$ cat config.mk
export PLATFORM = ihp-sg13g2
export DESIGN_NAME = dlfloat16_normalize
export DESIGN_NICKNAME = d
export VERILOG_FILES = /design/src/rtl/dlfloat16_pkg.sv /design/src/rtl/dlfloat16_pack.sv /design/src/rtl/dlfloat16_normalize.sv
export SDC_FILE = /design/constraint.sdc
export NUM_CORES = 1
export LEC_CHECK = 0
export BUFFER_PORTS_ARGS = -buffer_cell sg13g2_buf_1
export CORE_MARGIN = 35
export CORE_UTILIZATION = 50
export DETAILED_ROUTE_END_ITERATION = 6
export GPL_TIMING_DRIVEN = 1
export PLACE_DENSITY = 0.73
export SLEW_MARGIN = 30
export SYNTH_ARGS = -nofsm -noshare
export SYNTH_HDL_FRONTEND = slang
export SYNTH_SLANG_ARGS = --single-unit
$ cat constraint.sdc
create_clock -name clk -period 3.33 [get_ports clk]
set_input_delay 0.666 -clock clk [delete_from_list [all_inputs] [get_ports clk]]
set_output_delay 0.666 -clock clk [all_outputs]
set_load 0.02 [all_outputs]
$ cat src/rtl/dlfloat16_pkg.sv
// Shared DLFloat16 constants, pre-round word field widths and the
// normalizer FSM state type.
package dlfloat16_pkg;

    localparam int         DLF_BIAS    = 31;
    localparam logic [5:0] DLF_EXP_MAX = 6'h3F;

    localparam int EXP_W  = 6;
    localparam int FRAC_W = 9;
    localparam int GRS_W  = 4;
    localparam int WORD_W = 1 + EXP_W + FRAC_W + GRS_W;

    typedef enum logic [1:0] {
        IDLE,
        NORM,
        PACK,
        HOLD
    } norm_state_e;

endpackage

$ cat src/rtl/dlfloat16_pack.sv
// Field extraction and zero/overflow/underflow classification of a normalized
// mantissa into the 20-bit pre-round word {sign,exp6,frac9,G,R,S1,S2}.
module dlfloat16_pack
    import dlfloat16_pkg::*;
#(
    parameter int MW = 24,
    parameter int EW = 8
) (
    input  logic              sign_i,
    input  logic [EW+1:0]     exp_i,
    input  logic [MW-1:0]     mant_i,
    input  logic              sticky_i,
    output logic [WORD_W-1:0] word_o,
    output logic              zero_o,
    output logic              ovf_o,
    output logic              unf_o
);

    localparam logic [EW+1:0] EXP_SAT = (EW+2)'(DLF_EXP_MAX);

    logic [FRAC_W-1:0] frac;
    logic [GRS_W-1:0]  grs;
    logic              exp_neg;

    // NOTE: every output gets a default before the if/else chain so no path
    // leaves a value unassigned and no latch is inferred.
    always_comb begin
        frac    = mant_i[MW-3 -: FRAC_W];
        grs     = {mant_i[MW-12], mant_i[MW-13], mant_i[MW-14],
                   (|mant_i[MW-15:0]) | sticky_i};
        exp_neg = exp_i[EW+1];

        word_o = {sign_i, exp_i[EXP_W-1:0], frac, grs};
        zero_o = 1'b0;
        ovf_o  = 1'b0;
        unf_o  = 1'b0;

        // Zero wins over exponent range checks; the exponent is meaningless then.
        if (mant_i == '0) begin
            word_o = {sign_i, {(WORD_W-1){1'b0}}};
            zero_o = 1'b1;
        end else if (!exp_neg && (exp_i >= EXP_SAT)) begin
            word_o = {sign_i, DLF_EXP_MAX, {(FRAC_W+GRS_W){1'b0}}};
            ovf_o  = 1'b1;
        end else if (exp_neg || (exp_i == '0)) begin
            word_o = {sign_i, {(WORD_W-1){1'b0}}};
            unf_o  = 1'b1;
        end
    end

endmodule

$ cat src/rtl/dlfloat16_normalize.sv
// Iterative normalize-and-pack stage: one mantissa bit-shift per cycle, then
// the packed pre-round word is held behind a valid/ready handshake.
module dlfloat16_normalize
    import dlfloat16_pkg::*;
#(
    parameter int MW = 24,
    parameter int EW = 8
) (
    input  logic              clk,
    input  logic              rst_n,
    input  logic              in_valid,
    output logic              in_ready,
    input  logic              in_sign,
    input  logic [EW-1:0]     in_exp,
    input  logic [MW-1:0]     in_mant,
    input  logic              in_sticky,
    output logic              out_valid,
    input  logic              out_ready,
    output logic [WORD_W-1:0] out_word,
    output logic              out_zero,
    output logic              out_ovf,
    output logic              out_unf
);

    localparam logic [EW+1:0] EXP_ONE = (EW+2)'(1);

    norm_state_e       state_q, state_d;
    logic              sign_q, sign_d;
    logic [EW+1:0]     exp_q, exp_d;
    logic [MW-1:0]     mant_q, mant_d;
    logic              sticky_q, sticky_d;
    logic              out_valid_q, out_valid_d;
    logic [WORD_W-1:0] out_word_q, out_word_d;
    logic              out_zero_q, out_zero_d;
    logic              out_ovf_q, out_ovf_d;
    logic              out_unf_q, out_unf_d;

    logic [WORD_W-1:0] pack_word;
    logic              pack_zero;
    logic              pack_ovf;
    logic              pack_unf;

    dlfloat16_pack #(
        .MW (MW),
        .EW (EW)
    ) u_pack (
        .sign_i   (sign_q),
        .exp_i    (exp_q),
        .mant_i   (mant_q),
        .sticky_i (sticky_q),
        .word_o   (pack_word),
        .zero_o   (pack_zero),
        .ovf_o    (pack_ovf),
        .unf_o    (pack_unf)
    );

    // Gated by rst_n so the input side reads not-ready while reset is held.
    assign in_ready  = rst_n && (state_q == IDLE);
    assign out_valid = out_valid_q;
    assign out_word  = out_word_q;
    assign out_zero  = out_zero_q;
    assign out_ovf   = out_ovf_q;
    assign out_unf   = out_unf_q;

    always_comb begin
        state_d     = state_q;
        sign_d      = sign_q;
        exp_d       = exp_q;
        mant_d      = mant_q;
        sticky_d    = sticky_q;
        out_valid_d = out_valid_q;
        out_word_d  = out_word_q;
        out_zero_d  = out_zero_q;
        out_ovf_d   = out_ovf_q;
        out_unf_d   = out_unf_q;

        unique case (state_q)
            IDLE: begin
                if (in_valid) begin
                    sign_d   = in_sign;
                    exp_d    = {{2{in_exp[EW-1]}}, in_exp};
                    mant_d   = in_mant;
                    sticky_d = in_sticky;
                    state_d  = NORM;
                end
            end
            NORM: begin
                if (mant_q == '0) begin
                    state_d = PACK;
                end else if (mant_q[MW-1]) begin
                    mant_d   = {1'b0, mant_q[MW-1:1]};
                    sticky_d = sticky_q | mant_q[0];
                    exp_d    = exp_q + EXP_ONE;
                end else if (mant_q[MW-2]) begin
                    state_d = PACK;
                end else begin
                    mant_d = {mant_q[MW-2:0], 1'b0};
                    exp_d  = exp_q - EXP_ONE;
                end
            end
            PACK: begin
                out_word_d  = pack_word;
                out_zero_d  = pack_zero;
                out_ovf_d   = pack_ovf;
                out_unf_d   = pack_unf;
                out_valid_d = 1'b1;
                state_d     = HOLD;
            end
            HOLD: begin
                if (out_ready) begin
                    out_valid_d = 1'b0;
                    state_d     = IDLE;
                end
            end
            default: state_d = IDLE;
        endcase
    end

    // NOTE: state registers use non-blocking assignments so every flop samples
    // the pre-edge value of the others regardless of statement order.
    always_ff @(posedge clk or negedge rst_n) begin
        if (!rst_n) begin
            state_q     <= IDLE;
            sign_q      <= 1'b0;
            exp_q       <= '0;
            mant_q      <= '0;
            sticky_q    <= 1'b0;
            out_valid_q <= 1'b0;
            out_word_q  <= '0;
            out_zero_q  <= 1'b0;
            out_ovf_q   <= 1'b0;
            out_unf_q   <= 1'b0;
        end else begin
            state_q     <= state_d;
            sign_q      <= sign_d;
            exp_q       <= exp_d;
            mant_q      <= mant_d;
            sticky_q    <= sticky_d;
            out_valid_q <= out_valid_d;
            out_word_q  <= out_word_d;
            out_zero_q  <= out_zero_d;
            out_ovf_q   <= out_ovf_d;
            out_unf_q   <= out_unf_d;
        end
    end

endmodule
### Yosys cells after proc, flatten, opt, wreduce, memory -nomap -nowiden

Cells that the tools add are included.

| storage, ports and cells | value |
|---|---|
| bits in registers | 62 |
| input bits | 38 |
| output and inout port bits | 25 |

| cells by class | value |
|---|---|
| $add $sub $neg | 2 |
| order comparisons | 1 |
| eq/ne operators | 10 |
| mux-type cells | 31 |
| bitwise gates (word level) | 2 |
| reductions and logical operators | 16 |

Operators by type and width:

| operator | number |
|---|---|
| 19-bit two-way mux | 3 |
| 24-bit two-way mux | 2 |
| 24-bit one-hot mux with 2 select lines | 1 |
| 23-bit two-way mux | 2 |
| 10-bit two-way mux | 4 |
| 24-bit logical NOT | 1 |
| 10-bit one-hot mux with 2 select lines | 1 |
| 4-bit AND reduction | 3 |
| 10-bit by 1-bit adder with 10-bit output (second input constant) | 1 |
| 10-bit by 6-bit greater-or-equal comparator with 1-bit output (second input constant) | 1 |
| 10-bit logical NOT | 1 |
| 1-bit two-way mux | 10 |
| 2-bit two-way mux | 5 |
| 10-bit OR reduction | 1 |
| 10-bit by 1-bit subtractor with 10-bit output (second input constant) | 1 |
| 3-bit != test (second input constant) | 3 |
| 2-bit != test (second input constant) | 4 |
| 2-bit one-hot mux with 4 select lines | 1 |
| 2-bit == test (second input constant) | 2 |
| 1-bit one-hot mux with 2 select lines | 2 |
| 2-bit AND reduction | 2 |
| 2-bit nonzero test | 2 |
| 3-bit AND reduction | 1 |
| 2-bit by 1-bit == test with 1-bit output (second input constant) | 1 |
| other kinds (5) | 7 |

### Depth between registers and ports, before layout

Gate-level depths: netlist (run 1).

| depth | value |
|---|---|
| depth in word-level cells | 5 |
| gate-level depth with buffers | 9 |

### Modules after synthesis

A second synthesis (run 1) with hierarchy kept.

| second synthesis, totals | value |
|---|---|
| cell total of the unflattened synthesis | 383 |
| area total of the unflattened synthesis | 6,521.6 um^2 |

By module, submodules not included:

| module | instances | cells an instance | area an instance (um^2) | seq. area each (um^2) |
|---|---|---|---|---|
| dlfloat16_normalize | 1 | 332 | 6,040.7 | 3,037.3 |
| dlfloat16_pack | 1 | 51 | 480.8 | 0.0 |

### Worst setup path after synthesis (run 1)

No wires, ideal clock.

| timing | value |
|---|---|
| path type | input to output |
| from | input port rst_n |
| to | output port in_ready |
| data arrival time | 0.783 ns |
| data required time | 2.664 ns |
| setup slack | 1.881 ns |
| stages on the path | 1 |
| path buffers | 0 |
| path through | and2_1 |

| between the ends | value |
|---|---|
| word-level cells in the longest chain between the ends | 1 |

Ends and longest elaborated chain:

| element | line | source |
|---|---|---|
| from (decl) | dlfloat16_normalize.sv:10 | `input logic rst_n,` |
| 1-bit logical AND | dlfloat16_normalize.sv:58 | `assign in_ready = rst_n && (state_q == IDLE);` |
| to (decl) | dlfloat16_normalize.sv:12 | `output logic in_ready,` |

No other way between the ends.

### Final worst setup path (run 1)

| timing | value |
|---|---|
| from | register mant_q[23] |
| to | register mant_q[19] |

| between the ends | value |
|---|---|
| word-level cells in the longest chain between the ends | 3 |

Ends and longest elaborated chain:

| element | line | source |
|---|---|---|
| from (decl) | dlfloat16_normalize.sv:30 | `logic [MW-1:0] mant_q, mant_d;` |
| from (signal assigned) | dlfloat16_normalize.sv:137 | `mant_q <= mant_d;` |
| 24-bit logical NOT or 23-bit two-way mux (tied branches) | dlfloat16_normalize.sv:88, dlfloat16_normalize.sv:90 |  |
| 2-bit != test (no source line) or 24-bit two-way mux (tied branches) | - |  |
| 4-bit AND reduction (no source line) or 24-bit one-hot mux with 2 select lines (tied branches) | - |  |

Parallel ways exist; a longest one is shown, timed or not. The select of a mux whose other input is x is not followed.
A chain may end at the register's enable or synchronous reset.

==> impl_metrics.env, run 1 <==
export IMPL_status="finished, violations left"
export IMPL_violations="max-fanout violations"
export IMPL_yosys_warnings=1
export IMPL_max_freq_mhz=557
export IMPL_synth_area_leader_cell="dfrbpq_1"
export IMPL_crit_top_cell="buf_1"
export IMPL_r2r_start="mant_q[23]$_DFFE_PN0P_"
export IMPL_fin_crit_ns=1.80
export IMPL_antenna_found_initial=0
export IMPL_drc=0
export IMPL_grtUsageTotal_pct=5.50
export IMPL_top_level_ports=63
export IMPL_path_cells="buf_1 -> nor2_2 -> and4_1 -> a21o_2 -> nand2_2 -> buf_1 -> buf_1 -> mux2_1"
export IMPL_die_area_um2=33900
export IMPL_final_nets=551
export IMPL_crit_buf_inv=3
export IMPL_synth_nets=459
export IMPL_fin_skew_ns=0.00353
export IMPL_place_hpwl_mm=11.0
export IMPL_maxCapViolations=0
export IMPL_rrSetupSlack_ns=1.53
export IMPL_setup_viol=0
export IMPL_grt_pass1_vias=3237
export IMPL_core_area_um2=12500
export IMPL_antenna_left=0
export IMPL_maxSlewViolCount=0
export IMPL_period_share_pct=53.9
export IMPL_clock_sinks=62
export IMPL_dp_cells=494
export IMPL_fillCellCount=690
export IMPL_port_buffers=62
export IMPL_tns_ns=0
export IMPL_worst_slew_pin_slew_ns=0.577
export IMPL_drv_fanout=1
export IMPL_cp_startpoint="mant_q[23]$_DFFE_PN0P_"
export IMPL_grt_pass1_wl_mm=21.3
export IMPL_cp_slowest_cell="and4_1"
export IMPL_cts_htree_levels=4
export IMPL_path_delay_family="buffers and inverters"
export IMPL_synth_top_area_share_pct=46.7
export IMPL_clk_latency_ns=0.33
export IMPL_netlist_cell_type_count=32
export IMPL_n_tap_cell=0
export IMPL_vdd_drop_max_mv=7.71
export IMPL_grt_max_degree=17
export IMPL_clkTransAtPathRegs_ns=0.03
export IMPL_vias=3200
export IMPL_crit_type="reg -> reg"
export IMPL_post_route_cells_drive_above_1_share_pct=4.48
export IMPL_gp_congestion=0.508
export IMPL_cts_root_buf="buf_4"
export IMPL_drt_first_iter_violations=174
export IMPL_final_cells=513
export IMPL_area_growth_pct=13.2
export IMPL_end_kind="flip-flop"
export IMPL_rsz0062_at_grt="false"
export IMPL_start_util_pct=52.1
export IMPL_drt_wl_total_mm=13.6
export IMPL_die_y_um=184
export IMPL_ctsHoldBuffers=0
export IMPL_hold_class="reg -> reg"
export IMPL_cts_buffers=17
export IMPL_hold_viol_final=0
export IMPL_cpPeakStageDelay_ns=0.27
export IMPL_ys_ff_latch=62
export IMPL_final_util_pct=59.0
export IMPL_slew_limit_headroom_pct=77.0
export IMPL_p_per_area_nw_per_um2=444
export IMPL_row_count=29
export IMPL_viasPerCell=6.24
export IMPL_synthTopCellsByArea="dfrbpq_1, mux2_1, a21oi_1"
export IMPL_postCtsSetupRepairBufs=0
export IMPL_ys_seq_area_share_pct=46.7
export IMPL_cp_arrival_ns=2.01
export IMPL_cts_resized=0
export IMPL_dr_pass1_iters=4
export IMPL_syn_instance_count=421
export IMPL_required_ns=3.54
export IMPL_min_from="out_ovf$_DFFE_PN0P_"
export IMPL_p_leak_nw=353
export IMPL_syn_area_um2=6500
export IMPL_gr_total_overflow=0
export IMPL_critPathLaunchType="flip-flop"
export IMPL_routedWlPerCell_um=26.5
export IMPL_die_w_um=184
export IMPL_cts_buffer_depth=2
export IMPL_antennaDiodeCount=0
export IMPL_cts_tree="done"
export IMPL_syn_area_per_cell_um2=15.4
export IMPL_cp_max_fo=8
tightest hold or removal path, stage by stage, from the launching register on:
cell	delay, ns
dfrbpq_1	0.18
nand2_1	0.04
o21ai_1	0.04
placed cells by master (no fill, tap or decap), types with 7 or more instances in the layout:
master,n
a22oi_1,29
dfrbpq_1,62
nand2_1,25
nand3_1,9
a21oi_1,49
and2_1,7
inv_1,43
nor2_1,31
buf_8,16
buf_1,107
mux2_1,25
nor3_1,21
o21ai_1,34
flip-flops by register name, indices dropped and copies added, names as in the netlist:
signal	flops
mant_q	24
out_word	20
exp_q	10
state_q	2
out_ovf	1
out_unf	1
out_valid	1
out_zero	1
sign_q	1
sticky_q	1
final timing paths:
check	cells after the start	to
max	8	mant_q[19]$_DFFE_PN0P_
min	2	out_ovf$_DFFE_PN0P_
max reg2reg	8	mant_q[19]$_DFFE_PN0P_
min reg2reg	2	out_ovf$_DFFE_PN0P_
max in group asynchronous	5	out_word[1]$_DFFE_PN0P_
min in group asynchronous	1	exp_q[0]$_DFFE_PN0P_
per-layer routing:
| layer | vias to the layer above | track usage, % | wire length [µm] |
|---|---|---|---|
| Metal5 | - | 0 | 0 |
| Metal4 | 0 | 0.0644 | 513 |
| Metal3 | 84 | 9.23 | 6440 |
| Metal2 | 1412 | 13.1 | 6620 |
| Metal1 | 1704 | - | - |
where the power goes:
part	internal, W	total, W	switching (W)
combinational	0.000454	0.00107	0.000619
clock	0.000363	0.000566	0.000202
sequential	0.00143	0.00163	0.000197
cell type report:
class                      instances  area [µm²]  area share, %
multi-input combinational        284        2920           39.7
timing repair buffer             107         777           10.6
clock inverter                     2        10.9          0.148
clock buffer                      17         392           5.33
inverter                          41         223           3.03
sequential                        62        3040           41.3
through the flow:
stage	hold slack (ns)	total power, W	setup WS (ns)	cell area, µm²
3_3_place_gp	0.270	0.00267	1.46	6960
3_5_place_dp	0.276	0.00271	1.40	6960
5_1_grt	0.297	0.00347	1.40	7360
6_report	0.281	0.00326	1.53	7360
4_1_cts	0.285	0.00328	1.55	7360
2_1_floorplan	0.292	0.00242	1.88	6500
synth_stat cells (all sizes together):
cell / count
nor4: 9
nand2b: 5
and3: 6
xnor2: 1
a21o: 6
or4: 1
or2: 3
nand2: 26
or3: 1
dfrbpq: 62
and2: 7
nor2: 32
nand4: 5
a22oi: 29
a21oi: 49
nand3b: 6
buf: 34
o21ai: 34
a221oi: 1
inv: 41
nand3: 9
nor2b: 5
mux2: 25
nor3: 21
and4: 3
cell families (layout without fill, tap and decap cells):
| family | Yosys count | after routing | synth area share, % |
|---|---|---|---|
| AO/OA/AOI/OAI | 119 | 119 | 17.8 |
| XOR/XNOR | 1 | 1 | 0.223 |
| buffers and inverters | 75 | 167 | 8.37 |
| flip-flops | 62 | 62 | 46.7 |
| multiplexers | 25 | 25 | 6.98 |
| AND/OR/NAND/NOR | 139 | 139 | 19.8 |
Power figures use the tool's default switching activity.
==> run 2: changes to the inputs <==
--- a/config.mk
+++ b/config.mk
@@ -5,6 +5,7 @@
 export SDC_FILE = /design/constraint.sdc
 export NUM_CORES = 1
 export LEC_CHECK = 0
+export ABC_AREA = 1
 export BUFFER_PORTS_ARGS = -buffer_cell sg13g2_buf_1
 export CORE_MARGIN = 35
 export CORE_UTILIZATION = 50
==> constraint.sdc (replaced) <==
create_clock -name clk -period 1.9 [get_ports clk]
set_input_delay 0.38 -clock clk [delete_from_list [all_inputs] [get_ports clk]]
set_output_delay 0.38 -clock clk [all_outputs]
set_load 0.02 [all_outputs]
==> run 2 against run 1 <==
Net effect:
- register-to-register slack worse by 1.3 ns
- critical endpoint is now exp_q[9]$_DFFE_PN0P_
- total power increased by 86%
- critical path depth grew 4
- final cell count up 8.0%
- area after synthesis shrank 0.22%
- the flow still finishes with violations (max-fanout violations)
- largest power group unchanged
==> impl_metrics.env, run 2 <==
export IMPL_status="finished, violations left"
export IMPL_violations="max-fanout violations"
export IMPL_p_per_area_nw_per_um2=835
export IMPL_synth_compound_area_share_pct=15.2
export IMPL_synthTopCellsByCount="inv_1, dfrbpq_1, nand2_1, nor2_1, o21ai_1"
export IMPL_required_ns=2.10
export IMPL_ctsHoldBuffers=0
export IMPL_synth_mux_area_share_pct=1.12
export IMPL_slew_limit_headroom_pct=88.5
export IMPL_hold_class="in -> reg"
export IMPL_r2r_start="mant_q[23]$_DFFE_PN0P_"
export IMPL_maxCapViolations=0
export IMPL_clock_sinks=62
export IMPL_final_common_cell="buf_1"
export IMPL_grt_pass1_vias=3406
export IMPL_die_y_um=184
export IMPL_r2r_end="exp_q[9]$_DFFE_PN0P_"
export IMPL_drt_wl_total_mm=13.3
export IMPL_crit_top_cell="nand2_1"
export IMPL_fin_crit_ns=1.67
export IMPL_yosys_area_share_simple_pct=22.4
export IMPL_mostFrequentLayoutCells="buf_1, inv_1, dfrbpq_1"
export IMPL_top_level_ports=63
export IMPL_maxSlewViolCount=0
export IMPL_synth_top_area_share_pct=46.8
export IMPL_core_area_um2=12500
export IMPL_start_util_pct=52.0
export IMPL_setup_viol=0
export IMPL_worst_slew_pin_slew_ns=0.289
export IMPL_area_growth_pct=12.3
export IMPL_p_leak_nw=355
export IMPL_power_internal_w=0.00401
export IMPL_synth_area_leader_cell="dfrbpq_1"
export IMPL_drt_first_iter_violations=137
export IMPL_largest_register_ffs=24
export IMPL_fin_skew_ns=0.0101
export IMPL_rsz0062_at_grt="false"
export IMPL_place_hpwl_mm=10.9
export IMPL_crit_type="reg -> reg"
export IMPL_cp_arrival_ns=1.87
export IMPL_synth_comb_area_leader="simple AND/OR/NAND/NOR gates"
export IMPL_critPathLaunchType="flip-flop"
export IMPL_ys_seq_area_share_pct=46.8
export IMPL_die_w_um=184
export IMPL_max_freq_mhz=598
export IMPL_n_tap_cell=0
export IMPL_synth_nets=492
export IMPL_ys_ff_latch=62
export IMPL_postCtsSetupRepairBufs=0
export IMPL_final_cells=554
export IMPL_whs_path_depth=2
export IMPL_dr_pass1_iters=4
export IMPL_cts_root_buf="buf_4"
export IMPL_drv_fanout=1
export IMPL_synth_main_ff_cell="dfrbpq_1"
export IMPL_antenna_left=0
export IMPL_period_share_pct=88.0
export IMPL_grtUsageTotal_pct=5.40
export IMPL_yosysMostFrequentCell="inv_1"
export IMPL_yosys_warnings=1
export IMPL_tns_ns=0
export IMPL_end_kind="flip-flop"
export IMPL_routedWlPerCell_um=24.1
export IMPL_cts_tree="done"
export IMPL_cpPeakStageDelay_ns=0.22
export IMPL_die_area_um2=33800
export IMPL_cp_slowest_cell="xnor2_1"
export IMPL_swShare_pct=34.1
export IMPL_cts_resized=0
export IMPL_dp_cells=535
export IMPL_grt_max_degree=17
export IMPL_rrSetupSlack_ns=0.23
export IMPL_path_cells="buf_1 -> buf_1 -> buf_1 -> xnor2_1 -> nand3_1 -> nor2_1 -> nand2_1 -> nand2_1 -> nand2_1 -> nand2_1 -> nand3_1 -> a21oi_1"
export IMPL_post_route_cells_drive_above_1_share_pct=5.96
export IMPL_cts_buffers=17
export IMPL_vdd_drop_max_mv=8.29
export IMPL_hold_viol_final=0
export IMPL_min_from="in_sign"
export IMPL_clkTransAtPathRegs_ns=0.03
export IMPL_port_buffers=62
export IMPL_synthTopCellsByArea="dfrbpq_1, o21ai_1, nand2_1"
export IMPL_cts_buffer_depth=2
export IMPL_gp_congestion=0.501
export IMPL_antenna_found_initial=0
export IMPL_p_seq_share_pct=47.4
export IMPL_regMostFlops="mant_q"
export IMPL_vias=3242
export IMPL_clk_latency_ns=0.33
export IMPL_gr_total_overflow=0
export IMPL_netlist_cell_type_count=29
export IMPL_p_clk_share_pct=16.4
export IMPL_syn_area_per_cell_um2=14.3
export IMPL_viasPerCell=5.85
export IMPL_cp_max_fo=8
export IMPL_grt_pass1_wl_mm=21.2
export IMPL_syn_instance_count=454
export IMPL_power_frac_comb_pct=36.2
export IMPL_cts_htree_levels=4
export IMPL_fillCellCount=714
export IMPL_reg2regPathDepth=12
export IMPL_hold_end="sign_q$_DFFE_PN0P_"
export IMPL_final_util_pct=58.4
export IMPL_row_count=29
export IMPL_p_switching_w=0.00207
export IMPL_antennaDiodeCount=0
export IMPL_drc=0
export IMPL_final_nets=592
export IMPL_syn_area_um2=6490
export IMPL_synth_xor_area_share_pct=2.91
## run 2: cell count changes in the layout (fill, tap and decap cells not counted), moves of 7 or more
| cell | change |
|---|---|
| a21oi_1 | -13 |
| nor2_1 | +18 |
| xnor2_1 | +9 |
| buf_1 | -7 |
| nor3_1 | -17 |
| nand2_1 | +35 |
| o21ai_1 | +15 |
| inv_2 | +7 |
| inv_1 | +25 |
| mux2_1 | -21 |
| nand3_1 | +34 |
| a22oi_1 | -14 |
## run 2: how the worst max path moves through the flow
stage	cells after the start	from	endpoint	slack (ns)
floorplan	11	mant_q[23]$_DFFE_PN0P_	mant_q[8]$_DFFE_PN0P_	0.71
global placement	10	mant_q[23]$_DFFE_PN0P_	exp_q[3]$_DFFE_PN0P_	0.34
detailed placement	10	mant_q[23]$_DFFE_PN0P_	exp_q[3]$_DFFE_PN0P_	0.28
CTS	10	mant_q[23]$_DFFE_PN0P_	exp_q[3]$_DFFE_PN0P_	0.26
global route	12	mant_q[23]$_DFFE_PN0P_	exp_q[9]$_DFFE_PN0P_	0.08
finish	12	mant_q[23]$_DFFE_PN0P_	exp_q[9]$_DFFE_PN0P_	0.23
## run 2: cell families after synthesis
family | Yosys count
simple gates | 178
buf+inv | 93
compound gates | 104
mux | 4
flops | 62
xor+xnor | 13
## run 2: worst max-delay path: cells and delay by family (launching register included)
| family | cells | cell delay (ns) |
|---|---|---|
| buf+inv | 3 | 0.54 |
| flops | 1 | 0.19 |
| xor+xnor | 1 | 0.22 |
| simple gates | 7 | 0.54 |
| compound gates | 1 | 0.07 |
## run 2: cell type report
type	count	area, µm²	share of cell area (%)
sequential	62	3040	41.7
multi-input combinational	299	2700	37.1
timing repair buffer	101	735	10.1
inverter	73	410	5.63
clock buffer	17	392	5.38
clock inverter	2	10.9	0.149
## run 2: power by group through the flow
stage                     clock network, W  logic [W]  registers [W]
after floorplan                          0    0.00178        0.00292
after global placement                   0    0.00216        0.00288
after detailed placement                 0    0.00219        0.00290
after CTS                          0.00102    0.00220        0.00289
after global routing               0.00107    0.00248        0.00294
final                             0.000996    0.00220        0.00288
## run 2: per-layer routing
layer   up-vias  share of wire, %  track usage, %  routed length (µm)
Metal1     1734                 -               -                   -
Metal2     1439                50            12.6                6610
Metal3       67                48            9.32                6410
Metal4        2               2.3               0                 306
Metal5        -              0.12               0                  16
## run 2: through the flow
| stage | power, W | worst slack (ns) | area, µm² | hold WS [ns] |
|---|---|---|---|---|
| 2_1_floorplan | 0.00470 | 0.713 | 6490 | 0.276 |
| 3_3_place_gp | 0.00504 | 0.335 | 6880 | 0.276 |
| 3_5_place_dp | 0.00509 | 0.280 | 6880 | 0.283 |
| 4_1_cts | 0.00610 | 0.261 | 7290 | 0.248 |
| 5_1_grt | 0.00649 | 0.0806 | 7290 | 0.220 |
| 6_report | 0.00608 | 0.228 | 7290 | 0.257 |
==> run 3: changes to the inputs <==
--- a/config.mk
+++ b/config.mk
@@ -5,13 +5,13 @@
 export SDC_FILE = /design/constraint.sdc
 export NUM_CORES = 1
 export LEC_CHECK = 0
-export ABC_AREA = 1
 export BUFFER_PORTS_ARGS = -buffer_cell sg13g2_buf_1
 export CORE_MARGIN = 35
 export CORE_UTILIZATION = 50
+export CTS_CLUSTER_SIZE = 5
 export DETAILED_ROUTE_END_ITERATION = 6
 export GPL_TIMING_DRIVEN = 1
-export PLACE_DENSITY = 0.73
+export PLACE_DENSITY_LB_ADDON = 0.15
 export SLEW_MARGIN = 30
 export SYNTH_ARGS = -nofsm -noshare
 export SYNTH_HDL_FRONTEND = slang
==> run 3 against run 2 <==
Net effect:
- the run still ends with max-fanout violations unresolved
- core utilization is 0.83 points higher
- clock-buffer cell count stayed put
- final cell count is 6.7% lower
- register-to-register slack better by 0.22 ns
- worst setup slack better by 0.22 ns
- first-iteration DRC count is 18% higher
- worst hold slack worse by 0.042 ns
- total power is 5.6% lower
- critical path type unchanged
==> impl_metrics.env, run 3 (synthesis gave the netlist of run 1 again) <==
export IMPL_maxSlewViolCount=0
export IMPL_rrSetupSlack_ns=0.45
export IMPL_dr_pass1_iters=4
export IMPL_clkTransAtPathRegs_ns=0.03
export IMPL_required_ns=2.11
export IMPL_total_power_w=0.00574
export IMPL_min_from="in_mant[23]"
export IMPL_power_internal_w=0.00394
export IMPL_cp_max_fo=8
export IMPL_cts_root_buf="buf_4"
export IMPL_gr_total_overflow=0
export IMPL_vdd_drop_max_mv=7.32
export IMPL_crit_type="reg -> reg"
export IMPL_ctsHoldBuffers=0
export IMPL_n_tap_cell=0
export IMPL_mostFrequentLayoutCells="buf_1, dfrbpq_1, a21oi_1"
export IMPL_crit_buf_inv=1
export IMPL_clk_latency_ns=0.33
export IMPL_fillCellCount=677
export IMPL_cp_arrival_ns=1.66
export IMPL_cts_buffers=17
export IMPL_path_cells="nor2_2 -> and4_1 -> a21o_2 -> nand2_2 -> buf_1 -> mux2_1"
export IMPL_largest_register_ffs=24
export IMPL_hold_viol_final=0
export IMPL_antenna_left=0
export IMPL_p_clk_share_pct=17.4
export IMPL_maxCapViolations=0
export IMPL_end_kind="flip-flop"
export IMPL_status="finished, violations left"
export IMPL_cts_resized=0
export IMPL_final_common_cell="buf_1"
export IMPL_place_hpwl_mm=11.1
export IMPL_rsz0062_at_grt="false"
export IMPL_swShare_pct=31.3
export IMPL_grt_max_degree=17
export IMPL_drt_first_iter_violations=161
export IMPL_pre_cts_ws_ns=0.447
export IMPL_port_buffers=62
export IMPL_postCtsSetupRepairBufs=0
export IMPL_viasPerCell=6.36
export IMPL_route_metal3_wl_mm=6.73
export IMPL_cp_slowest_cell="and4_1"
export IMPL_setup_viol=0
export IMPL_fin_crit_ns=1.45
export IMPL_core_area_um2=12500
export IMPL_grt_pass1_wl_mm=22.0
export IMPL_area_growth_pct=13.7
export IMPL_vias=3289
export IMPL_die_y_um=184
export IMPL_die_w_um=184
export IMPL_worst_slack_ns=0.447
export IMPL_cts_buffer_depth=2
export IMPL_hold_end="mant_q[23]$_DFFE_PN0P_"
export IMPL_cts_htree_levels=4
export IMPL_whs_path_depth=3
export IMPL_p_switching_w=0.00180
export IMPL_antenna_found_initial=0
export IMPL_final_nets=555
export IMPL_start_util_pct=52.1
export IMPL_post_route_cells_drive_above_1_share_pct=4.64
export IMPL_die_area_um2=33900
export IMPL_drc=0
export IMPL_slew_limit_headroom_pct=81.8
export IMPL_top_level_ports=63
export IMPL_cpPeakStageDelay_ns=0.27
export IMPL_p_seq_share_pct=49.8
export IMPL_antennaDiodeCount=0
export IMPL_path_delay_family="simple AND/OR/NAND/NOR gates"
export IMPL_drv_fanout=1
export IMPL_final_util_pct=59.3
export IMPL_critPathLaunchType="flip-flop"
export IMPL_power_frac_comb_pct=32.7
export IMPL_cts_tree="done"
export IMPL_regMostFlops="mant_q"
export IMPL_violations="max-fanout violations"
export IMPL_drt_wl_total_mm=13.9
export IMPL_grtUsageTotal_pct=5.61
export IMPL_row_count=29
export IMPL_period_share_pct=76.5
export IMPL_hold_class="in -> reg"
export IMPL_clock_sinks=62
export IMPL_p_per_area_nw_per_um2=777
export IMPL_routedWlPerCell_um=26.9
export IMPL_fin_skew_ns=0.00305
export IMPL_gp_congestion=0.502
export IMPL_worst_slew_pin_slew_ns=0.456
export IMPL_p_leak_nw=354
export IMPL_metal4_length_um=389
export IMPL_r2r_end="mant_q[5]$_DFFE_PN0P_"
export IMPL_max_freq_mhz=688
export IMPL_r2r_start="mant_q[22]$_DFFE_PN0P_"
export IMPL_tns_ns=0
export IMPL_grt_pass1_vias=3311
export IMPL_wl_metal2_mm=6.77
export IMPL_reg2regPathDepth=6
run 3: cell count changes in the layout (fill, tap and decap cells not counted), sizes merged, moves of 10 or more:
| cell | delta |
|---|---|
| buf | +10 |
| inv | -32 |
| a21oi | +12 |
| a22oi | +14 |
| nor3 | +16 |
| nand3 | -34 |
| o21ai | -15 |
| nand2 | -35 |
| mux2 | +21 |
| nor2 | -22 |
run 3: power groups by stage:
stage | logic [W] | clock network [W] | registers (W)
after detailed placement | 0.00187 | 0 | 0.00288
after global routing | 0.00210 | 0.00107 | 0.00292
after global placement | 0.00184 | 0 | 0.00287
after floorplan | 0.00144 | 0 | 0.00281
after CTS | 0.00188 | 0.00102 | 0.00286
final | 0.00188 | 0.00100 | 0.00286
run 3: per-stage QoR:
step / cells / hold slack (ns) / area [µm²]
5_1_grt: 517 / 0.201 / 7390
6_report: 517 / 0.214 / 7390
2_1_floorplan: 421 / 0.292 / 6500
3_5_place_dp: 498 / 0.275 / 6990
4_1_cts: 517 / 0.199 / 7390
3_3_place_gp: 498 / 0.272 / 6990
run 3: cell type report:
class	instances	area, µm²	share of cell area, %
Inverter	41	223	3.02
Timing Repair Buffer	111	807	10.9
Clock inverter	2	10.9	0.147
Sequential cell	62	3040	41.1
Clock buffer	17	392	5.30
Multi-Input combinational cell	284	2920	39.5
run 3: worst max-delay path by stage:
stage	start	to	slack, ns	cells past startpoint
after floorplan	mant_q[14]$_DFFE_PN0P_	mant_q[20]$_DFFE_PN0P_	0.69	8
after global placement	mant_q[22]$_DFFE_PN0P_	mant_q[6]$_DFFE_PN0P_	0.48	6
after detailed placement	mant_q[22]$_DFFE_PN0P_	mant_q[5]$_DFFE_PN0P_	0.45	6
after CTS	mant_q[22]$_DFFE_PN0P_	mant_q[5]$_DFFE_PN0P_	0.43	6
after global routing	mant_q[22]$_DFFE_PN0P_	mant_q[5]$_DFFE_PN0P_	0.34	6
final	mant_q[22]$_DFFE_PN0P_	mant_q[5]$_DFFE_PN0P_	0.45	6
run 3: layer usage:
layer,global-route usage (%),vias to the layer above,part of all wire (%)
Metal5,0,-,0.22
Metal4,0,5,2.8
Metal3,9.59,79,48
Metal2,13.2,1495,49
Metal1,-,1710,-
run 3: worst reg2reg max path, delay by kind of cell (launching register included):
family	cells	stage delay (ns)
flip-flops	1	0.25
buffers and inverters	1	0.21
AO/OA/AOI/OAI	1	0.17
multiplexers	1	0.18
AND/OR/NAND/NOR	3	0.52
